The PDK used here is ASAP7 with modified .lib files: the timing, capacitance and power values were changed, while the .lef, .gds and wire RC files are unchanged. All results below are for the modified .lib, and differ from what the original PDK gives.

## config.mk

```make
export PLATFORM = asap7
export DESIGN_NAME = mem_access_ctrl_flat
export DESIGN_NICKNAME = d
export VERILOG_FILES = /design/src/rtl/mem_access_pkg.sv /design/src/rtl/mem_access_ctrl_if.sv /design/src/rtl/mem_load_extend.sv /design/src/rtl/mem_access_ctrl.sv /design/src/flat_wrapper.sv
export SDC_FILE = /design/constraint.sdc
export NUM_CORES = 1
export LEC_CHECK = 0
export ABC_AREA = 1
export BUFFER_PORTS_ARGS = -buffer_cell BUFx2_ASAP7_75t_R
export CAP_MARGIN = 15
export CORE_UTILIZATION = 45
export CORNER = WC
export DETAILED_ROUTE_END_ITERATION = 7
export GPL_TIMING_DRIVEN = 0
export PLACE_DENSITY = 0.68
export SYNTH_ARGS = -nofsm -noshare
export SYNTH_HDL_FRONTEND = slang
export SYNTH_SLANG_ARGS = --single-unit
export WC_NLDM_LIB_FILES = /design/modified/asap7sc7p5t_AO_RVT_SS_nldm_211120.lib /design/modified/asap7sc7p5t_INVBUF_RVT_SS_nldm_220122.lib /design/modified/asap7sc7p5t_OA_RVT_SS_nldm_211120.lib /design/modified/asap7sc7p5t_SIMPLE_RVT_SS_nldm_211120.lib /design/modified/asap7sc7p5t_SEQ_RVT_SS_nldm_220123.lib
```

## constraint.sdc

```tcl
# times in ps, capacitances in fF
create_clock -name Clk -period 1140 [get_ports Clk]
set_input_delay 228 -clock Clk [delete_from_list [all_inputs] [get_ports Clk]]
set_output_delay 228 -clock Clk [all_outputs]
set_load 1 [all_outputs]
```

## src/rtl/mem_access_pkg.sv

```systemverilog
// Shared encodings for the MEM-stage byte-RAM access controller.
package mem_access_pkg;

  localparam logic [1:0] SZ_BYTE = 2'b00;
  localparam logic [1:0] SZ_HALF = 2'b01;
  localparam logic [1:0] SZ_WORD = 2'b10;
  localparam logic [1:0] SZ_ILL  = 2'b11;

  typedef enum logic [1:0] {
    ST_IDLE = 2'd0,
    ST_XFER = 2'd1,
    ST_RESP = 2'd2
  } state_e;

  // Illegal sizes report one byte; they are rejected before the count matters.
  function automatic logic [2:0] size_nbytes(input logic [1:0] size);
    case (size)
      SZ_HALF: size_nbytes = 3'd2;
      SZ_WORD: size_nbytes = 3'd4;
      default: size_nbytes = 3'd1;
    endcase
  endfunction

endpackage

```

## src/rtl/mem_access_ctrl_if.sv

```systemverilog
// Request/response handshake plus byte-RAM bus between the MEM stage, controller and RAM.
interface mem_access_ctrl_if #(
  parameter int ADDR_WIDTH = 32
);

  logic                  ReqValid;
  logic                  ReqReady;
  logic                  ReqWrite;
  logic [1:0]            ReqSize;
  logic                  ReqSigned;
  logic [ADDR_WIDTH-1:0] ReqAddress;
  logic [31:0]           ReqWData;
  logic                  RspValid;
  logic [31:0]           RspRData;
  logic                  RspError;
  logic                  Enable;
  logic                  ReadWrite;
  logic [ADDR_WIDTH-1:0] Address;
  logic [7:0]            DataIn;
  logic [7:0]            DataOut;

  // Controller side: serves requests, drives the RAM.
  modport slave (
    input  ReqValid, ReqWrite, ReqSize, ReqSigned, ReqAddress, ReqWData, DataOut,
    output ReqReady, RspValid, RspRData, RspError,
    output Enable, ReadWrite, Address, DataIn
  );

  // Requester and RAM side.
  modport master (
    output ReqValid, ReqWrite, ReqSize, ReqSigned, ReqAddress, ReqWData, DataOut,
    input  ReqReady, RspValid, RspRData, RspError,
    input  Enable, ReadWrite, Address, DataIn
  );

endinterface

```

## src/rtl/mem_load_extend.sv

```systemverilog
// Sign/zero extension of big-endian assembled load data to 32 bits.
module mem_load_extend
  import mem_access_pkg::*;
(
  input  logic [31:0] asm_i,
  input  logic [1:0]  size_i,
  input  logic        signed_i,
  output logic [31:0] data_o
);

  always_comb begin
    data_o = asm_i;
    case (size_i)
      SZ_BYTE: data_o = {{24{signed_i & asm_i[7]}}, asm_i[7:0]};
      SZ_HALF: data_o = {{16{signed_i & asm_i[15]}}, asm_i[15:0]};
      default: data_o = asm_i;
    endcase
  end

endmodule

```

## src/rtl/mem_access_ctrl.sv

```systemverilog
// Sequences 1/2/4 single-byte RAM transfers (big-endian) per load/store request,
// rejecting misaligned, out-of-range and illegal-size requests without a RAM cycle.
module mem_access_ctrl
  import mem_access_pkg::*;
#(
  parameter int RAM_DEPTH  = 256,
  parameter int ADDR_WIDTH = 32
) (
  input  logic             Clk,
  input  logic             Reset_n,
  mem_access_ctrl_if.slave bus
);

  localparam logic [ADDR_WIDTH:0] DEPTH_LIM = (ADDR_WIDTH + 1)'(RAM_DEPTH);

  state_e                state_q, state_d;
  logic [1:0]            idx_q, idx_d;
  logic                  write_q, write_d;
  logic [1:0]            size_q, size_d;
  logic                  sgn_q, sgn_d;
  logic [ADDR_WIDTH-1:0] base_q, base_d;
  logic [31:0]           wdata_q, wdata_d;
  logic [31:0]           asm_q, asm_d;
  logic                  err_q, err_d;

  logic                  req_ready;
  logic                  rsp_valid;
  logic [31:0]           rsp_rdata;
  logic                  rsp_error;
  logic                  ram_en;
  logic                  ram_rw;
  logic [ADDR_WIDTH-1:0] ram_addr;
  logic [7:0]            ram_wdata;

  logic [2:0]            req_nbytes;
  logic [ADDR_WIDTH:0]   req_end;
  logic                  req_err;
  logic [1:0]            last_idx;
  logic [1:0]            store_sel;
  logic [31:0]           ext_data;

  // Request checks evaluated on the live request while IDLE; one extra bit keeps
  // the end-address sum from wrapping near the top of the address space.
  always_comb begin
    req_nbytes = size_nbytes(bus.ReqSize);
    req_end    = {1'b0, bus.ReqAddress} + {{(ADDR_WIDTH-2){1'b0}}, req_nbytes};
    req_err    = (bus.ReqSize == SZ_ILL)
               | ((bus.ReqSize == SZ_HALF) & bus.ReqAddress[0])
               | ((bus.ReqSize == SZ_WORD) & (|bus.ReqAddress[1:0]))
               | (req_end > DEPTH_LIM);
  end

  assign last_idx  = 2'(size_nbytes(size_q) - 3'd1);
  // Most significant byte goes out first, to the lowest address.
  assign store_sel = last_idx - idx_q;

  mem_load_extend u_extend (
    .asm_i    (asm_q),
    .size_i   (size_q),
    .signed_i (sgn_q),
    .data_o   (ext_data)
  );

  always_ff @(posedge Clk or negedge Reset_n) begin
    if (!Reset_n) begin
      state_q <= ST_IDLE;
      idx_q   <= 2'd0;
      write_q <= 1'b0;
      size_q  <= SZ_BYTE;
      sgn_q   <= 1'b0;
      base_q  <= '0;
      wdata_q <= 32'd0;
      asm_q   <= 32'd0;
      err_q   <= 1'b0;
    end else begin
      state_q <= state_d;
      idx_q   <= idx_d;
      write_q <= write_d;
      size_q  <= size_d;
      sgn_q   <= sgn_d;
      base_q  <= base_d;
      wdata_q <= wdata_d;
      asm_q   <= asm_d;
      err_q   <= err_d;
    end
  end

  always_comb begin
    state_d   = state_q;
    idx_d     = idx_q;
    write_d   = write_q;
    size_d    = size_q;
    sgn_d     = sgn_q;
    base_d    = base_q;
    wdata_d   = wdata_q;
    asm_d     = asm_q;
    err_d     = err_q;
    req_ready = 1'b0;
    rsp_valid = 1'b0;
    rsp_rdata = 32'd0;
    rsp_error = 1'b0;
    ram_en    = 1'b0;
    ram_rw    = 1'b0;
    ram_addr  = '0;
    ram_wdata = 8'd0;

    case (state_q)
      ST_IDLE: begin
        req_ready = 1'b1;
        if (bus.ReqValid) begin
          write_d = bus.ReqWrite;
          size_d  = bus.ReqSize;
          sgn_d   = bus.ReqSigned;
          base_d  = bus.ReqAddress;
          wdata_d = bus.ReqWData;
          asm_d   = 32'd0;
          idx_d   = 2'd0;
          err_d   = req_err;
          state_d = req_err ? ST_RESP : ST_XFER;
        end
      end

      ST_XFER: begin
        ram_en   = 1'b1;
        ram_rw   = write_q;
        ram_addr = base_q + ADDR_WIDTH'(idx_q);
        if (write_q) begin
          ram_wdata = wdata_q[{store_sel, 3'b000} +: 8];
        end else begin
          asm_d = {asm_q[23:0], bus.DataOut};
        end
        idx_d = idx_q + 2'd1;
        if (idx_q == last_idx) begin
          state_d = ST_RESP;
        end
      end

      ST_RESP: begin
        rsp_valid = 1'b1;
        rsp_error = err_q;
        if (!err_q && !write_q) begin
          rsp_rdata = ext_data;
        end
        state_d = ST_IDLE;
      end

      default: state_d = ST_IDLE;
    endcase
  end

  assign bus.ReqReady  = req_ready;
  assign bus.RspValid  = rsp_valid;
  assign bus.RspRData  = rsp_rdata;
  assign bus.RspError  = rsp_error;
  assign bus.Enable    = ram_en;
  assign bus.ReadWrite = ram_rw;
  assign bus.Address   = ram_addr;
  assign bus.DataIn    = ram_wdata;

endmodule
```

## src/flat_wrapper.sv

```systemverilog
// flat-port wrapper written by rule: the top's interface ports become plain ports
module mem_access_ctrl_flat import mem_access_pkg::*;
#(
  parameter int RAM_DEPTH  = 256,
  parameter int ADDR_WIDTH = 32
)
  (Clk, Reset_n, bus_ReqValid, bus_ReqWrite, bus_ReqSize, bus_ReqSigned, bus_ReqAddress, bus_ReqWData, bus_DataOut, bus_ReqReady, bus_RspValid, bus_RspRData, bus_RspError, bus_Enable, bus_ReadWrite, bus_Address, bus_DataIn);
  mem_access_ctrl_if #(.ADDR_WIDTH(ADDR_WIDTH)) bus_i ();
  input  logic Clk;
  input  logic Reset_n;
  input wire logic [$bits(bus_i.ReqValid)-1:0] bus_ReqValid;
  input wire logic [$bits(bus_i.ReqWrite)-1:0] bus_ReqWrite;
  input wire logic [$bits(bus_i.ReqSize)-1:0] bus_ReqSize;
  input wire logic [$bits(bus_i.ReqSigned)-1:0] bus_ReqSigned;
  input wire logic [$bits(bus_i.ReqAddress)-1:0] bus_ReqAddress;
  input wire logic [$bits(bus_i.ReqWData)-1:0] bus_ReqWData;
  input wire logic [$bits(bus_i.DataOut)-1:0] bus_DataOut;
  output wire logic [$bits(bus_i.ReqReady)-1:0] bus_ReqReady;
  output wire logic [$bits(bus_i.RspValid)-1:0] bus_RspValid;
  output wire logic [$bits(bus_i.RspRData)-1:0] bus_RspRData;
  output wire logic [$bits(bus_i.RspError)-1:0] bus_RspError;
  output wire logic [$bits(bus_i.Enable)-1:0] bus_Enable;
  output wire logic [$bits(bus_i.ReadWrite)-1:0] bus_ReadWrite;
  output wire logic [$bits(bus_i.Address)-1:0] bus_Address;
  output wire logic [$bits(bus_i.DataIn)-1:0] bus_DataIn;
  assign bus_i.ReqValid = bus_ReqValid;
  assign bus_i.ReqWrite = bus_ReqWrite;
  assign bus_i.ReqSize = bus_ReqSize;
  assign bus_i.ReqSigned = bus_ReqSigned;
  assign bus_i.ReqAddress = bus_ReqAddress;
  assign bus_i.ReqWData = bus_ReqWData;
  assign bus_i.DataOut = bus_DataOut;
  assign bus_ReqReady = bus_i.ReqReady;
  assign bus_RspValid = bus_i.RspValid;
  assign bus_RspRData = bus_i.RspRData;
  assign bus_RspError = bus_i.RspError;
  assign bus_Enable = bus_i.Enable;
  assign bus_ReadWrite = bus_i.ReadWrite;
  assign bus_Address = bus_i.Address;
  assign bus_DataIn = bus_i.DataIn;
  mem_access_ctrl #(.RAM_DEPTH(RAM_DEPTH), .ADDR_WIDTH(ADDR_WIDTH)) u_core (.Clk(Clk), .Reset_n(Reset_n), .bus(bus_i));
endmodule
```

## asap7_excerpts/config.mk

```make
# From asap7/config.mk (excerpt)
# The design's config.mk overrides what is set with ?=.
export DONT_USE_CELLS          = *x1p*_ASAP7* *xp*_ASAP7*
export DONT_USE_CELLS          += SDF* ICG*
export MIN_ROUTING_LAYER       ?= M2
export MIN_CLK_ROUTING_LAYER   ?= M4
export MAX_ROUTING_LAYER       ?= M7
```

## asap7_excerpts/tech.lef

```lef
# From asap7/lef/asap7_tech_1x_201209.lef (excerpt)
LAYER M1
  TYPE ROUTING ;
  DIRECTION VERTICAL ;
  PITCH 0.036 ;
  WIDTH 0.018 ;
END M1
LAYER M2
  TYPE ROUTING ;
  DIRECTION HORIZONTAL ;
  WIDTH 0.018 ;
  PITCH 0.045 0.036 ;
END M2
LAYER M3
  TYPE ROUTING ;
  DIRECTION VERTICAL ;
  PITCH 0.036 ;
  WIDTH 0.018 ;
END M3
LAYER M4
  TYPE ROUTING ;
  DIRECTION HORIZONTAL ;
  PITCH 0.048 ;
  WIDTH 0.024 ;
END M4
LAYER M5
  TYPE ROUTING ;
  DIRECTION VERTICAL ;
  PITCH 0.048 ;
  WIDTH 0.024 ;
END M5
LAYER M6
  TYPE ROUTING ;
  DIRECTION HORIZONTAL ;
  PITCH 0.064 ;
  WIDTH 0.032 ;
END M6
LAYER M7
  TYPE ROUTING ;
  DIRECTION VERTICAL ;
  PITCH 0.064 ;
  WIDTH 0.032 ;
  TYPE ROUTING ;
  DIRECTION VERTICAL ;
END M7
# From asap7/lef/asap7sc7p5t_28_R_1x_220121a.lef (excerpt)
SITE asap7sc7p5t
  CLASS CORE ;
  SIZE 0.054 BY 0.270 ;
END asap7sc7p5t
```

## asap7_excerpts/setRC.tcl

```tcl
# From asap7/setRC.tcl (excerpt)
# Resistance in kohm and capacitance in fF, per um of wire. Final timing uses extracted values instead.
set_layer_rc -layer M2 -resistance 4.62311E-02 -capacitance 1.84542E-01
set_layer_rc -layer M3 -resistance 3.63251E-02 -capacitance 1.53955E-01
set_layer_rc -layer M4 -resistance 2.03083E-02 -capacitance 1.89434E-01
set_layer_rc -layer M5 -resistance 1.93005E-02 -capacitance 1.71593E-01
set_layer_rc -layer M6 -resistance 1.18619E-02 -capacitance 1.76146E-01
set_layer_rc -layer M7 -resistance 1.25311E-02 -capacitance 1.47030E-01
set_wire_rc -signal -resistance 3.23151E-02 -capacitance 1.73323E-01
set_wire_rc -clock -resistance 5.13971E-02 -capacitance 1.44549E-01
```

## asap7_excerpts/modified/cells.lib

```liberty
/* Modified .lib (not the original ASAP7 values) */
/* Excerpt of the modified library that the flow read. Cells: for some kinds of gate, the type with
   the most instances after synthesis (run 1). Some cells of the worst setup path after layout (run
   1) are included. Delay tables are given for some arcs of that path, cut to the rows and columns
   near its slews and loads. Where several tables fit an arc's edges, the slowest sets its delay;
   tables that set no delay on this path are left out. Further tables are examples, with their first
   few index points only. Units and nominal conditions, the same in each file, are given once.
   Everything else is left out. */
/* /design/modified/asap7sc7p5t_AO_RVT_SS_nldm_211120.lib (modified) */
library (asap7sc7p5t_AO_RVT_SS_nldm_211120) {
  delay_model : table_lookup;
  capacitive_load_unit (1,ff);
  leakage_power_unit : "1pW";
  time_unit : "1ps";
  voltage_unit : "1V";
  nom_voltage : 0.63;
  lu_table_template (delay_template_7x7_x1) {
    variable_1 : input_net_transition;
    variable_2 : total_output_net_capacitance;
  }
  power_lut_template (power_template_7x7_x1) {
    variable_1 : input_transition_time;
    variable_2 : total_output_net_capacitance;
  }
  cell (AO21x1_ASAP7_75t_R) {
    area : 0.08748;
    leakage_power () {
      value : 1659.39;
    }
    pin (Y) {
      direction : output;
      function : "(A1 * A2) + (B)";
      timing () {
        related_pin : "A1";
        timing_sense : positive_unate;
        timing_type : combinational;
        cell_rise (delay_template_7x7_x1) {
          index_1 ("5, 10, 20");
          index_2 ("0.72, 1.44, 2.88");
          values ( \
            "19.379, 23.5027, 31.1002", \
            "20.3707, 24.4969, 32.0933", \
            "22.2887, 26.388, 33.9869" \
          );
        }
      }
      internal_power () {
        related_pin : "B";
        when : "(!A1 * !A2)";
        rise_power (power_template_7x7_x1) {
          index_1 ("5, 10, 20");
          index_2 ("0.72, 1.44");
          values ( \
            "0.0610999, 0.0631042", \
            "0.05933, 0.0614119", \
            "0.0560759, 0.057918" \
          );
        }
      }
    }
    pin (A1) {
      direction : input;
      capacitance : 0.499071;
      rise_capacitance : 0.499071;
      fall_capacitance : 0.491848;
    }
    pin (A2) {
      direction : input;
      capacitance : 0.512404;
      rise_capacitance : 0.512174;
      fall_capacitance : 0.512404;
    }
    pin (B) {
      direction : input;
      capacitance : 0.513267;
      rise_capacitance : 0.509581;
      fall_capacitance : 0.513267;
    }
  }
}
/* /design/modified/asap7sc7p5t_INVBUF_RVT_SS_nldm_220122.lib (modified) */
library (asap7sc7p5t_INVBUF_RVT_SS_nldm_211120) {
  lu_table_template (delay_template_7x7_x1) {
    variable_1 : input_net_transition;
    variable_2 : total_output_net_capacitance;
  }
  cell (BUFx2_ASAP7_75t_R) {
    area : 0.0729;
    leakage_power () {
      value : 1433.28;
    }
    pin (Y) {
      direction : output;
      function : "A";
      timing () {
        related_pin : "A";
        timing_sense : positive_unate;
        timing_type : combinational;
        cell_fall (delay_template_7x7_x1) {
          index_1 ("10, 20, 40");
          index_2 ("1.44, 2.88, 5.76, 11.52, 23.04");
          values ( \
            "22.0067, 25.4808, 31.4139, 42.2712, 63.3431", \
            "24.7188, 28.2052, 34.1304, 45.0069, 66.1007", \
            "29.9919, 33.4841, 39.3857, 50.1494, 71.1939" \
          );
        }
      }
    }
    pin (A) {
      direction : input;
      capacitance : 0.6078;
      rise_capacitance : 0.6078;
      fall_capacitance : 0.60765;
    }
  }
  cell (INVx1_ASAP7_75t_R) {
    area : 0.04374;
    leakage_power () {
      value : 714.23;
    }
    pin (Y) {
      direction : output;
      function : "!A";
    }
    pin (A) {
      direction : input;
      capacitance : 0.798697;
      rise_capacitance : 0.798697;
      fall_capacitance : 0.797795;
    }
  }
  cell (INVx2_ASAP7_75t_R) {
    area : 0.05832;
    pin (Y) {
      direction : output;
      function : "!A";
      timing () {
        related_pin : "A";
        timing_sense : negative_unate;
        timing_type : combinational;
        cell_fall (delay_template_7x7_x1) {
          index_1 ("40, 80");
          index_2 ("1.44, 2.88");
          values ( \
            "16.0621, 21.4626", \
            "21.6826, 29.357" \
          );
        }
      }
    }
    pin (A) {
      direction : input;
      capacitance : 1.53092;
      rise_capacitance : 1.53092;
      fall_capacitance : 1.52856;
    }
  }
}
/* /design/modified/asap7sc7p5t_OA_RVT_SS_nldm_211120.lib (modified) */
library (asap7sc7p5t_OA_RVT_SS_nldm_211120) {
  lu_table_template (delay_template_7x7_x1) {
    variable_1 : input_net_transition;
    variable_2 : total_output_net_capacitance;
  }
  cell (OA21x2_ASAP7_75t_R) {
    area : 0.10206;
    leakage_power () {
      value : 2919.95;
    }
    pin (Y) {
      direction : output;
      function : "(A1 * B) + (A2 * B)";
      timing () {
        related_pin : "A1";
        timing_sense : positive_unate;
        timing_type : combinational;
        cell_rise (delay_template_7x7_x1) {
          index_1 ("5, 10, 20");
          index_2 ("1.44, 2.88, 5.76");
          values ( \
            "26.5736, 31.6796, 40.5914", \
            "27.921, 33.034, 41.9487", \
            "30.959, 36.0476, 44.9691" \
          );
        }
      }
    }
    pin (A1) {
      direction : input;
      capacitance : 0.697687;
      rise_capacitance : 0.69133;
      fall_capacitance : 0.697687;
    }
    pin (A2) {
      direction : input;
      capacitance : 0.738377;
      rise_capacitance : 0.738377;
      fall_capacitance : 0.737317;
    }
    pin (B) {
      direction : input;
      capacitance : 0.722987;
      rise_capacitance : 0.722987;
      fall_capacitance : 0.714744;
    }
  }
}
/* /design/modified/asap7sc7p5t_SIMPLE_RVT_SS_nldm_211120.lib (modified) */
library (asap7sc7p5t_SIMPLE_RVT_SS_nldm_211120) {
  lu_table_template (delay_template_7x7_x1) {
    variable_1 : input_net_transition;
    variable_2 : total_output_net_capacitance;
  }
  power_lut_template (power_template_7x7_x1) {
    variable_1 : input_transition_time;
    variable_2 : total_output_net_capacitance;
  }
  cell (AND3x1_ASAP7_75t_R) {
    area : 0.08748;
    leakage_power () {
      value : 1794.28;
    }
    pin (Y) {
      direction : output;
      function : "(A * B * C)";
      timing () {
        related_pin : "A";
        timing_sense : positive_unate;
        timing_type : combinational;
        cell_rise (delay_template_7x7_x1) {
          index_1 ("10, 20, 40, 80, 160");
          index_2 ("1.44, 2.88, 5.76, 11.52");
          values ( \
            "27.2117, 34.2792, 47.3477, 72.8909", \
            "29.1557, 36.2182, 49.3107, 74.8533", \
            "33.1865, 40.2435, 53.3348, 78.8946", \
            "39.5132, 46.7724, 59.9411, 85.5338", \
            "48.5579, 55.9592, 69.1642, 94.9785" \
          );
        }
      }
    }
    pin (A) {
      direction : input;
      capacitance : 0.707782;
      rise_capacitance : 0.705689;
      fall_capacitance : 0.707782;
    }
    pin (B) {
      direction : input;
      capacitance : 0.659362;
      rise_capacitance : 0.659362;
      fall_capacitance : 0.647559;
    }
    pin (C) {
      direction : input;
      capacitance : 0.658342;
      rise_capacitance : 0.658342;
      fall_capacitance : 0.64426;
    }
  }
  cell (FAx1_ASAP7_75t_R) {
    area : 0.20412;
    leakage_power () {
      value : 2414.22;
    }
    pin (CON) {
      direction : output;
      function : "(!A * !B) + (!A * !CI) + (!B * !CI)";
      timing () {
        related_pin : "CI";
        timing_sense : negative_unate;
        timing_type : combinational;
        when : "(!A * B)";
        cell_rise (delay_template_7x7_x1) {
          index_1 ("10, 20, 40");
          index_2 ("1.44, 2.88");
          values ( \
            "31.0614, 45.9118", \
            "33.2293, 48.1542", \
            "38.0324, 53.109" \
          );
        }
      }
    }
    pin (SN) {
      direction : output;
      function : "(A * B * !CI) + (A * !B * CI) + (!A * B * CI) + (!A * !B * !CI)";
    }
    pin (A) {
      direction : input;
      capacitance : 1.9;
      rise_capacitance : 1.9;
      fall_capacitance : 1.89628;
    }
    pin (B) {
      direction : input;
      capacitance : 2.07894;
      rise_capacitance : 2.07779;
      fall_capacitance : 2.07894;
    }
    pin (CI) {
      direction : input;
      capacitance : 1.57759;
      rise_capacitance : 1.57239;
      fall_capacitance : 1.57759;
    }
  }
  cell (NAND2x1_ASAP7_75t_R) {
    area : 0.08748;
    leakage_power () {
      value : 968.905;
    }
    pin (Y) {
      direction : output;
      function : "(!A) + (!B)";
      timing () {
        related_pin : "B";
        timing_sense : negative_unate;
        timing_type : combinational;
        cell_fall (delay_template_7x7_x1) {
          index_1 ("20, 40");
          index_2 ("0.72, 1.44, 2.88, 5.76");
          values ( \
            "7.50877, 9.52666, 13.02, 19.9797", \
            "9.69221, 12.4632, 16.8255, 23.9424" \
          );
        }
      }
    }
    pin (A) {
      direction : input;
      capacitance : 0.850907;
      rise_capacitance : 0.850907;
      fall_capacitance : 0.821026;
    }
    pin (B) {
      direction : input;
      capacitance : 0.850488;
      rise_capacitance : 0.850404;
      fall_capacitance : 0.850488;
    }
  }
  cell (NOR2x1_ASAP7_75t_R) {
    area : 0.08748;
    leakage_power () {
      value : 1027.92;
    }
    pin (Y) {
      direction : output;
      function : "(!A * !B)";
      timing () {
        related_pin : "B";
        timing_sense : negative_unate;
        timing_type : combinational;
        cell_fall (delay_template_7x7_x1) {
          index_1 ("10, 20");
          index_2 ("0.72, 1.44");
          values ( \
            "6.76048, 8.88835", \
            "8.8118, 10.9902" \
          );
        }
      }
      internal_power () {
        related_pin : "B";
        rise_power (power_template_7x7_x1) {
          index_1 ("5, 10, 20");
          index_2 ("0.72, 1.44");
          values ( \
            "0.161157, 0.163502", \
            "0.156836, 0.159649", \
            "0.15335, 0.155639" \
          );
        }
      }
    }
    pin (A) {
      direction : input;
      capacitance : 0.874391;
      rise_capacitance : 0.849176;
      fall_capacitance : 0.874391;
    }
    pin (B) {
      direction : input;
      capacitance : 0.888758;
      rise_capacitance : 0.888758;
      fall_capacitance : 0.887156;
    }
  }
  cell (OR2x2_ASAP7_75t_R) {
    area : 0.08748;
    pin (Y) {
      direction : output;
      function : "(A) + (B)";
      timing () {
        related_pin : "A";
        timing_sense : positive_unate;
        timing_type : combinational;
        cell_fall (delay_template_7x7_x1) {
          index_1 ("10, 20, 40");
          index_2 ("1.44, 2.88, 5.76");
          values ( \
            "25.4346, 29.0497, 34.9982", \
            "27.1941, 30.8079, 36.7506", \
            "30.5555, 34.1464, 40.1227" \
          );
        }
      }
    }
    pin (A) {
      direction : input;
      capacitance : 0.577101;
      rise_capacitance : 0.566864;
      fall_capacitance : 0.577101;
    }
    pin (B) {
      direction : input;
      capacitance : 0.593922;
      rise_capacitance : 0.593922;
      fall_capacitance : 0.592694;
    }
  }
  cell (OR3x1_ASAP7_75t_R) {
    area : 0.08748;
    leakage_power () {
      value : 1862.7;
    }
    pin (Y) {
      direction : output;
      function : "(A) + (B) + (C)";
    }
    pin (A) {
      direction : input;
      capacitance : 0.669998;
      rise_capacitance : 0.669998;
      fall_capacitance : 0.669096;
    }
    pin (B) {
      direction : input;
      capacitance : 0.623302;
      rise_capacitance : 0.615257;
      fall_capacitance : 0.623302;
    }
    pin (C) {
      direction : input;
      capacitance : 0.623937;
      rise_capacitance : 0.613038;
      fall_capacitance : 0.623937;
    }
  }
  cell (TIEHIx1_ASAP7_75t_R) {
    area : 0.04374;
    leakage_power () {
      value : 1.18495;
    }
    pin (H) {
      direction : output;
      function : "1";
    }
  }
  cell (XOR2x2_ASAP7_75t_R) {
    area : 0.16038;
    leakage_power () {
      value : 3521.94;
    }
    pin (Y) {
      direction : output;
      function : "(A * !B) + (!A * B)";
      timing () {
        related_pin : "A";
        timing_sense : negative_unate;
        timing_type : combinational;
        when : "B";
        cell_rise (delay_template_7x7_x1) {
          index_1 ("10, 20, 40");
          index_2 ("1.44, 2.88");
          values ( \
            "27.5449, 30.8714", \
            "29.4068, 32.7636", \
            "32.8437, 36.1962" \
          );
        }
      }
    }
    pin (A) {
      direction : input;
      capacitance : 1.07601;
      rise_capacitance : 0.995054;
      fall_capacitance : 1.07601;
    }
    pin (B) {
      direction : input;
      capacitance : 1.14447;
      rise_capacitance : 1.14447;
      fall_capacitance : 1.1343;
    }
  }
}
/* /design/modified/asap7sc7p5t_SEQ_RVT_SS_nldm_220123.lib (modified) */
library (asap7sc7p5t_SEQ_RVT_SS_nldm_220123) {
  lu_table_template (delay_template_7x7) {
    variable_1 : input_net_transition;
    variable_2 : total_output_net_capacitance;
  }
  power_lut_template (passive_power_template_7x1) {
    variable_1 : input_transition_time;
  }
  cell (DFFASRHQNx1_ASAP7_75t_R) {
    area : 0.37908;
    leakage_power () {
      value : 4885.36;
    }
    pin (QN) {
      direction : output;
      function : "IQN";
      timing () {
        related_pin : "CLK";
        timing_sense : non_unate;
        timing_type : rising_edge;
        cell_fall (delay_template_7x7) {
          index_1 ("40, 80, 160");
          index_2 ("0.72, 1.44, 2.88");
          values ( \
            "64.949, 71.4938, 81.4429", \
            "72.66, 79.2302, 89.18", \
            "83.636, 90.1957, 100.142" \
          );
        }
      }
    }
    pin (CLK) {
      direction : input;
      capacitance : 0.590216;
      rise_capacitance : 0.590216;
      fall_capacitance : 0.589419;
      internal_power () {
        when : "(!D * !RESETN * !SETN * !QN)";
        rise_power (passive_power_template_7x1) {
          index_1 ("5, 10");
          values ( \
            "0.225004, 0.223338" \
          );
        }
      }
    }
    pin (D) {
      direction : input;
      capacitance : 0.717823;
      rise_capacitance : 0.717823;
      fall_capacitance : 0.709502;
    }
    pin (RESETN) {
      direction : input;
      capacitance : 0.957474;
      rise_capacitance : 0.957474;
      fall_capacitance : 0.95345;
    }
    pin (SETN) {
      direction : input;
      capacitance : 1.39592;
      rise_capacitance : 1.39592;
      fall_capacitance : 1.39522;
    }
    ff (IQN,IQNN) {
      clear : "!SETN";
      clocked_on : "CLK";
      next_state : "!D";
      preset : "!RESETN";
    }
  }
}
```

# results with the modified .lib
# After elaboration in Yosys (flattened, before gate mapping)

Cells that the tools add are included.

Add/subtract/negate cells: 5
$mul: 0
Div/mod/pow operators: 0
Order comparisons: 1
Equality and inequality tests: 11
Shift-type cells: 1
Multiplexer cells: 22
Bitwise operators: 7
Reduce and logical (&&, ||, !) cells: 11

Operator list:

| cell                  | count |
|---|---|
| $mux W32              | 5 |
| $pmux W32 S2          | 2 |
| $add A32 B3 Y33       | 1 |
| $gt A33 B9 Y1 const B | 1 |
| $add A32 B2 Y32       | 1 |
| $shiftx A32 B6 Y8     | 1 |
| $mux W8               | 2 |
| $pmux W2 S2           | 3 |
| $eq A2 B2 Y1 const B  | 4 |
| $mux W2               | 4 |
| $eq A2 B1 Y1 const B  | 3 |
| $pmux W3 S2           | 1 |
| $reduce_and A2 Y1     | 3 |
| $mux W1               | 5 |
| $and A1 B1 Y1         | 4 |
| $logic_not A2 Y1      | 2 |
| $ne A2 B2 Y1 const B  | 2 |
| $or A1 B1 Y1          | 3 |
| $reduce_and A3 Y1     | 1 |
| $add A2 B1 Y2 const B | 1 |
| $eq A2 B2 Y1          | 1 |
| $logic_not A1 Y1      | 2 |
| $ne A2 B1 Y1 const B  | 1 |
| $reduce_bool A2 Y1    | 1 |
| 4 further kinds       | 4 |

Flip-flop bits (word level): 105
Bits in latches: 0
Bits in writable memories: 0
ROM bits: 0
Input port bits: 79
Logic and storage cells: 67
Memories: 0

# Depth between registers and ports, before layout

Gate-level depths: netlist (run 1).

Word-level depth: 8
Depth in mapped cells: 15

# Cells and area by module

From an unflattened synthesis (run 1), not the netlist that was laid out.

Cells, all modules: 972
Area total of the unflattened synthesis: 122.239 µm²

By module, submodules not included:

| module          | times used | cells an instance | area each (µm²) | sequential area each (µm²) |
|---|---|---|---|---|
| mem_access_ctrl | 1          | 903               | 114.482         | 39.803 |
| mem_load_extend | 1          | 69                | 7.757           | 0.000 |

# Least setup slack after synthesis (run 1)

OpenSTA, ideal clock, no wires.

Path kind: reg2out
Start point: reg u_core.idx_q[0]
End point: out bus_Address[25]
Data arrival time: 381.5 ps
Path slack: 530.5 ps
Cell stages (with the launch flop): 14
Buffers on the path: 1
Cell sequence: DFFASRHQNx1 -> BUFx2 -> OR2x2 -> FAx1 -> INVx2 -> NOR2x1 -> AND3x1 -> NAND2x1 -> NOR2x1 -> AND3x1 -> NAND3x1 -> OR3x1 -> XOR2x2 -> NOR2x1

Word-level cells in the longest chain between the ends: 2

RTL lines:

| item                   | RTL line               | text |
|---|---|---|
| start, declared        | mem_access_ctrl.sv:17  | `logic [1:0] idx_q, idx_d;` |
| start signal, assigned | mem_access_ctrl.sv:77  | `idx_q <= idx_d;` |
| $add A32 B2 Y32        | mem_access_ctrl.sv:126 | `ram_addr = base_q + ADDR_WIDTH'(idx_q);` |
| $mux W32               | mem_access_ctrl.sv:107 | `case (state_q)` |
| end, declared          | flat_wrapper.sv:24     | `output wire logic [$bits(bus_i.Address)-1:0] bus_Address;` |

No other way between the ends.

# Final worst setup path (run 1)

Same ends and word-level chain as after synthesis.

# Use of the excerpt's cells after synthesis (run 1)

Instances and area:

| library cell                  | count | area of all instances (µm²) |
|---|---|---|
| NOR2x1                        | 157   | 13.734 |
| AO21x1                        | 125   | 10.935 |
| DFFASRHQNx1                   | 105   | 39.803 |
| INVx1                         | 95    | 4.155 |
| NAND2x1                       | 87    | 7.611 |
| AND3x1                        | 42    | 3.674 |
| BUFx2                         | 38    | 2.770 |
| OA21x2                        | 30    | 3.062 |
| OR3x1                         | 29    | 2.537 |
| XOR2x2                        | 18    | 2.887 |
| INVx2                         | 6     | 0.350 |
| OR2x2                         | 2     | 0.175 |
| FAx1                          | 1     | 0.204 |
| TIEHIx1                       | 1     | 0.044 |
| types not in the excerpt (19) | 189   | 24.713 |
| total                         | 925   | 116.655 |

# Worst setup path after layout (run 1), arc by arc

Extracted parasitics: loads include the wires, and delays are computed at the effective capacitance, not at the whole load.

Path kind: reg2out
Clock arrival at the launching flip-flop: 75.7 ps

Arcs:

| library cell | timing arc | edge in and out | wire delay to the input (ps) | input transition (ps) | load capacitance (fF) | cell delay (ps) | output arrival (ps) |
|---|---|---|---|---|---|---|---|
| DFFASRHQNx1  | CLK -> QN  | rise -> fall    | 0.0                          | 42.2                  | 0.65                  | 64.7            | 140.3 |
| BUFx2        | A -> Y     | fall -> fall    | 0.0                          | 23.3                  | 8.09                  | 39.0            | 179.4 |
| OR2x2        | A -> Y     | fall -> fall    | 1.1                          | 37.3                  | 2.38                  | 32.4            | 212.9 |
| FAx1         | CI -> CON  | fall -> rise    | 0.1                          | 15.7                  | 1.59                  | 33.8            | 246.8 |
| INVx2        | A -> Y     | rise -> fall    | 0.1                          | 65.3                  | 1.87                  | 21.6            | 268.5 |
| NOR2x1       | B -> Y     | fall -> rise    | 0.1                          | 23.3                  | 3.80                  | 21.2            | 289.8 |
| AND3x1       | A -> Y     | rise -> rise    | 0.5                          | 36.5                  | 2.42                  | 37.2            | 327.5 |
| NAND2x1      | B -> Y     | rise -> fall    | 0.3                          | 30.6                  | 2.70                  | 14.4            | 342.2 |
| NOR2x1       | B -> Y     | fall -> rise    | 0.3                          | 18.6                  | 4.58                  | 23.2            | 365.7 |
| AND3x1       | A -> Y     | rise -> rise    | 0.4                          | 43.5                  | 3.71                  | 44.3            | 410.4 |
| NAND3x1      | A -> Y     | rise -> fall    | 0.6                          | 43.5                  | 1.81                  | 13.8            | 424.8 |
| OR3x1        | A -> Y     | fall -> fall    | 0.2                          | 17.0                  | 1.62                  | 33.9            | 458.8 |
| XOR2x2       | A -> Y     | fall -> rise    | 0.2                          | 19.5                  | 1.18                  | 28.7            | 487.7 |
| NOR2x1       | B -> Y     | rise -> fall    | 0.1                          | 10.5                  | 0.67                  | 6.7             | 494.5 |
| BUFx2        | A -> Y     | fall -> fall    | 0.0                          | 16.4                  | 1.12                  | 23.0            | 517.5 |

Data arrival time: 517.6 ps
Required time: 912.0 ps
Path slack: 394.4 ps

# results with the modified .lib
==> results of run 1 <==
-- power groups by stage --
stage | logic, mW | clock network [mW] | registers, mW
6_report | 0.0599 | 0.0523 | 0.0814
5_1_grt | 0.0631 | 0.0553 | 0.0820
4_1_cts | 0.0600 | 0.0532 | 0.0815
3_5_place_dp | 0.0599 | 0 | 0.0834
3_3_place_gp | 0.0585 | 0 | 0.0835
2_1_floorplan | 0.0456 | 0 | 0.0826
-- how the worst min path moves through the flow --
stage	start	end	slack, ps
3_5_place_dp	u_core.asm_q[25]	u_core.asm_q[25]	63
4_1_cts	u_core.asm_q[25]	u_core.asm_q[25]	62
2_1_floorplan	u_core.asm_q[24]	u_core.asm_q[24]	60
6_report	u_core.asm_q[24]	u_core.asm_q[24]	61
5_1_grt	u_core.asm_q[31]	u_core.asm_q[31]	63
3_3_place_gp	u_core.asm_q[31]	u_core.asm_q[31]	62
-- cells by family (layout without fill, tap and decap cells) --
logic type | after synthesis | count (layout) | share of synthesized area
compound gates | 204 | 204 | 0.169
xor+xnor | 20 | 20 | 0.0275
fa+ha+maj | 1 | 1 | 0.00175
buf+inv | 146 | 316 | 0.0705
flops | 105 | 105 | 0.341
other cells | 1 | 105 | 0.000375
simple gates | 448 | 448 | 0.390
-- stage by stage --
step / area, sq um / power (mW)
floorplan: 121 / 0.128
global placement: 136 / 0.142
detailed placement: 137 / 0.143
CTS: 138 / 0.195
global route: 138 / 0.200
finish: 138 / 0.194
-- layer usage --
| metal | part of all wire | routed length [um] | up-vias | track usage |
|---|---|---|---|---|
| M3 | 0.53 | 1390 | 424 | 0.218 |
| M6 | 0 | 0 | 0 | 0 |
| M7 | 0 | 0 | - | 0 |
| M5 | 0.031 | 81 | 0 | 0.0255 |
| M4 | 0.075 | 199 | 93 | 0.0163 |
| M1 | - | - | 3432 | - |
| M2 | 0.37 | 966 | 4719 | 0.218 |
-- layout make-up --
class | count | area (sq um) | share of cell area
tie cells | 105 | 4.59 | 0.0332
repair buffers | 154 | 12.0 | 0.0867
clock inverters | 6 | 0.714 | 0.00516
plain buffers | 43 | 3.53 | 0.0255
inverters | 103 | 4.69 | 0.0339
well taps | 118 | 3.44 | 0.0249
flip-flops and latches | 105 | 39.8 | 0.288
clock buffers | 10 | 0.991 | 0.00717
multi-input cells | 673 | 68.6 | 0.496
-- cells in the final DEF, fill, tap and decap left out, types with 2 or more instances in the layout --
cell type    synthesis  routed
NOR3x1              24      24
INVx2                6       7
BUFx24               0       2
XNOR2x2              2       2
BUFx2               38     190
OA21x2              30      30
NAND3x1             46      46
DFFASRHQNx1        105     105
OR2x2                2       2
NOR2x1             157     157
INVx3                0       2
AOI21x1             23      23
XOR2x2              18      18
AO21x1             125     125
BUFx4                0       9
NOR2x2               5       5
INVx1               95      95
BUFx6f               2       2
AND3x1              42      42
INVx5                1       2
NAND2x1             87      87
AND2x2              40      40
AND3x4               2       2
OAI21x1             26      26
INVx4                1       2
TIEHIx1              1     105
OR3x1               29      29
AND4x1              10      10
-- registers in the layout, summed over array words and instances, names as in the netlist --
| signal | cells |
|---|---|
| u_core.base_q | 32 |
| u_core.state_q | 2 |
| u_core.asm_q | 32 |
| u_core.write_q | 1 |
| u_core.wdata_q | 32 |
| u_core.sgn_q | 1 |
| u_core.idx_q | 2 |
| u_core.err_q | 1 |
| u_core.size_q | 2 |
-- worst register-to-register path: cells and delay by family (launching register included) --
family	cells	stage delay, ps
AO/OA/AOI/OAI	1	12
buffers and inverters	3	144
flip-flops	1	81
AND/OR/NAND/NOR	2	74
==> metrics, run 1 <==
reg-to-reg startpoint=u_core.state_q[1]; Avg Cell Area, Syn=approximately 0.13 sq um; chip width=18.1 um; Psw=0.0800 mW; Pins Over Slew Limit=0; Worst Reg2Reg Path Length in Cells=6; fin nets=between 1,000 and 1,500; Internal=0.112 mW; RSZ-0062 raised after global routing=no; share of cells above drive strength 1=0.269; Crit path depth=14; Layout area overhead=18.6%; Cell Pwr Density=approximately 1400 mW/mm^2; GRT Resource Usage Total=0.0986; synth cell count leaders=NOR2x1, AO21x1, DFFASRHQNx1; filler instances=roughly 1,500; P_leak=approximately 1400 nW; Inserted Diodes=0; setup violators final=0; grt total ovfl=0; H-tree Lvls=3; DRT Pass-1 Iters=4; most common cell in the synthesized netlist=NOR2x1; switching share of total power=0.413; period utilisation layout=0.654; Crit path top cell by count=NOR2x1; CP cell instances=BUFx2 > OR2x2 > FAx1 > INVx2 > NOR2x1 > AND3x1 > NAND2x1 > NOR2x1 > AND3x1 > NAND3x1 > OR3x1 > XOR2x2 > NOR2x1 > BUFx2; clock transition at the registers of the reported paths=~44 ps; vias per std cell=around 6.6; Slew HR=0.512; VDD IR max=~0.75 mV; hold_ws=around 60 ps; Max Cap Violations=0; port bufs=152; FFs w/ async S/R, synth=1.00; Final Skew=between 6 and 7 ps; register area share after synthesis=0.341; Routed Antenna Nets=0; # IOs=156; CTS Hold Buffers Added=0; total negative slack=0 ps; Cell Count, Final, Fillers Out=about 1,300; Vias=8,668; setup ws final=394 ps; type of origin of the critical path=flip-flop; Yosys top cell area share=0.341; peak fanout along the critical path=7; CP arrival=518 ps; critical path required time=between 900 and 1000 ps; Reg2Reg Setup Slack=807 ps; Synth area leaders=DFFASRHQNx1, NOR2x1, AO21x1; WL per Instance=2.00 um; CTS tree=done; wirelength, routed=roughly 2.6 mm; starting DRC count in detailed routing=183; Longest Clk Path Bufs=2; slowest stage cell, crit path=DFFASRHQNx1; pin count of the biggest net entering global routing=43; yosys warns=1; Final Core Density=0.542; Placement Setup Slack=481 ps; die area=approximately 330 sq um; row count=just under 60; dpl cells=roughly 1,300; Clock Latency Late Sink=about 77 ps; FF+latch count, synth=105; Die Y-Extent=18.1 um; placer congestion estimate=around 0.55; Crit. Startpoint=u_core.idx_q[0]; DRC viols=0; ys flop type=DFFASRHQNx1; post-cts sizing count=0; Cells after Synth=925; Placeable Area=255 sq um; first-pass GRT wire length=4.13 mm; total CTS buffers=9; post-synth cell types=33; Worst Path Class, Setup=reg2out; Flop pwr share=0.420; Worst R2R End=u_core.asm_q[20]; final hold violation count=0; f_max=~1.3 GHz; peak per-stage delay on the critical path=65 ps; status=complete, no violations; hold path depth=1; Hold WC Path Type=reg2reg; vias in the first global route=about 8,000; mapped cell area=around 120 sq um; CP top delay family=simple AND/OR/NAND/NOR gates; clock power share=0.270; setup bufs post-CTS=0; fin crit period=about 750 ps; Comb power frac=0.309; initial core utilization=0.457; Detailed Place HPWL=around 2.1 mm; CP Capture Type=primary output; WP buf/inv=3; Worst Setup EP=bus_Address[25]; clk sink count=approximately 110; Yosys top cell by area=DFFASRHQNx1; Least-Margin Pin Slew=between 150 and 200 ps; Root Driver=BUFx4
No activity file was read; power rests on OpenSTA's default activity.
==> run 2: changes to the inputs <==
--- a/config.mk
+++ b/config.mk
@@ -12,7 +12,7 @@
 export CORNER = WC
 export DETAILED_ROUTE_END_ITERATION = 7
 export GPL_TIMING_DRIVEN = 0
-export PLACE_DENSITY = 0.68
+export PLACE_DENSITY = 0.7
 export SYNTH_ARGS = -nofsm -noshare
 export SYNTH_HDL_FRONTEND = slang
 export SYNTH_SLANG_ARGS = --single-unit
==> constraint.sdc (replaced) <==
# times in ps, capacitances in fF
create_clock -name Clk -period 631 [get_ports Clk]
set_input_delay 126.2 -clock Clk [delete_from_list [all_inputs] [get_ports Clk]]
set_output_delay 126.2 -clock Clk [all_outputs]
set_load 1 [all_outputs]
# results with the modified .lib
==> run 2 against run 1 <==
Effect of this change:
- flip-flop and latch count unchanged
- final cell count rose by 0.30%
- worst setup slack got worse by 370 ps
- design area rose by 0.78%
- non-clock buffer count grew 4
- critical path type unchanged
- largest power group unchanged
- highest routed layer unchanged
==> metrics, run 2 (same netlist as run 1, synthesis figures left out) <==
DRT Pass-1 Iters=4; P_leak=1440 nW; row count=59; commonest non-fill, non-tap cell in the layout=BUFx2; Reg2Reg Setup Slack=slightly below 300 ps; setup violators final=0; final hold violation count=0; starting DRC count in detailed routing=133; peak fanout along the critical path=7; Hold WC Path Type=in2async; Multi-input gate area=about 69 sq um; Placeable Area=around 260 sq um; Worst Path Class, Setup=reg2out; CP Capture Type=primary output; type of origin of the critical path=flip-flop; Routed Antenna Nets=0; most frequent cells in the layout=BUFx2, NOR2x1, AO21x1, DFFASRHQNx1, TIEHIx1; # IOs=~160; Pins Over Slew Limit=0; Layout area overhead=19.5%; Largest regs=u_core.asm_q (32), u_core.base_q (32), u_core.wdata_q (32); vias in the first global route=~8,000; Least-Margin Pin Slew=between 150 and 200 ps; port bufs=about 150; Max Cap Violations=0; H-tree Lvls=3; total CTS buffers=9; die area=328 sq um; clk sink count=about 110; first-pass GRT wire length=between 4 and 5 mm; RSZ-0062 raised after global routing=no; initial core utilization=0.457; DRC viols=0; clock transition at the registers of the reported paths=about 46 ps; WL per Instance=1.96 um; Detailed Place HPWL=roughly 2.1 mm; placer congestion estimate=roughly 0.55; GRT Resource Usage Total=0.0958; critical path required time=just over 500 ps; VDD IR max=~1.4 mV; f_max=1.64 GHz; CTS Hold Buffers Added=0; total negative slack=0 ps; Vias=8,714; status=complete, no violations; Final Skew=between 7 and 8 ps; Longest Clk Path Bufs=2; Slew HR=0.516; Clock Latency Late Sink=79 ps; Placement Setup Slack=between 70 and 80 ps; Die Y-Extent=between 15 and 20 um; reg-to-reg startpoint=u_core.state_q[1]; CP arrival=484 ps; fin nets=~1,300; Cell Pwr Density=approximately 2500 mW/mm^2; filler instances=between 1,500 and 2,000; period utilisation layout=0.968; Worst R2R End=u_core.asm_q[19]; register area=39.8 sq um; Worst Reg2Reg Path Length in Cells=6; Root Driver=BUFx4; chip width=roughly 18 um; post-route design area=around 140 sq um; CTS tree=done; Inserted Diodes=0; grt total ovfl=0; fin crit period=roughly 610 ps; wirelength, routed=around 2.6 mm; share of cells above drive strength 1=0.277; pin count of the biggest net entering global routing=38; vias per std cell=between 6 and 7; dpl cell area=~140 sq um; setup ws final=around 20 ps
## run 2: layout make-up
| cell class | count | share of cell area |
|---|---|---|
| plain buffers | 43 | 0.0258 |
| repair buffers | 158 | 0.0873 |
| clock buffers | 10 | 0.00742 |
| inverters | 103 | 0.0337 |
| flip-flops and latches | 105 | 0.285 |
| well taps | 118 | 0.0247 |
| tie cells | 105 | 0.0329 |
| clock inverters | 6 | 0.00722 |
| multi-input cells | 673 | 0.495 |
## run 2: timing repair
item | in CTS | in global routing
setup buffers | 0 | 4
setup endpoints to repair | 6 | 9
pin swaps | 1 | 1
resized for setup | 4 | 6
## run 2: stage by stage
stage          hold slack (ps)  total power [mW]  utilization  std cells
2_1_floorplan             60.4             0.231            -       1029
3_3_place_gp              62.8             0.255        0.531       1299
3_5_place_dp              63.0             0.257        0.534       1301
4_1_cts                   62.2             0.354        0.543       1317
5_1_grt                   57.4             0.366        0.546       1321
6_report                  55.0             0.354        0.546       1321
## run 2: report_power, final
part           internal (mW)  total (mW)  switching (mW)
Clock                 0.0297      0.0997          0.0700
Combinational         0.0411       0.107          0.0648
Sequential             0.134       0.147          0.0129
Total                  0.205       0.354           0.148
## run 2: worst max path at each step
stage / cells past startpoint / endpoint / slack [ps] / startpoint
after detailed placement: 14 / bus_Address[29] / 74 / u_core.idx_q[0]
after global placement: 14 / bus_Address[29] / 77 / u_core.idx_q[0]
after global routing: 14 / bus_Address[29] / 0.3 / u_core.idx_q[0]
after CTS: 13 / bus_Address[28] / 5 / u_core.idx_q[0]
final: 13 / bus_Address[28] / 20 / u_core.idx_q[0]
after floorplan: 13 / bus_Address[25] / 123 / u_core.idx_q[0]
## run 2: per-layer routing
metal | part of all wire | GRT usage | routed length, um | up-vias
M7 | 0 | 0 | 0 | -
M5 | 0.033 | 0.0237 | 85 | 0
M2 | 0.36 | 0.217 | 931 | 4706
M6 | 0 | 0 | 0 | 0
M1 | - | - | - | 3439
M4 | 0.095 | 0.0193 | 245 | 94
M3 | 0.51 | 0.206 | 1320 | 475
## run 2: worst max-delay path, cell delays in order, from the launching register on
cell and delay (ps):
DFFASRHQNx1 72, BUFx6f 27, OR2x2 29, FAx1 35
INVx2 25, NOR2x2 15, AND3x2 33, AND3x4 32
AND3x4 33, NAND2x2 15, NOR3x2 19, AND3x1 32
NOR3x1 11, BUFx2 24
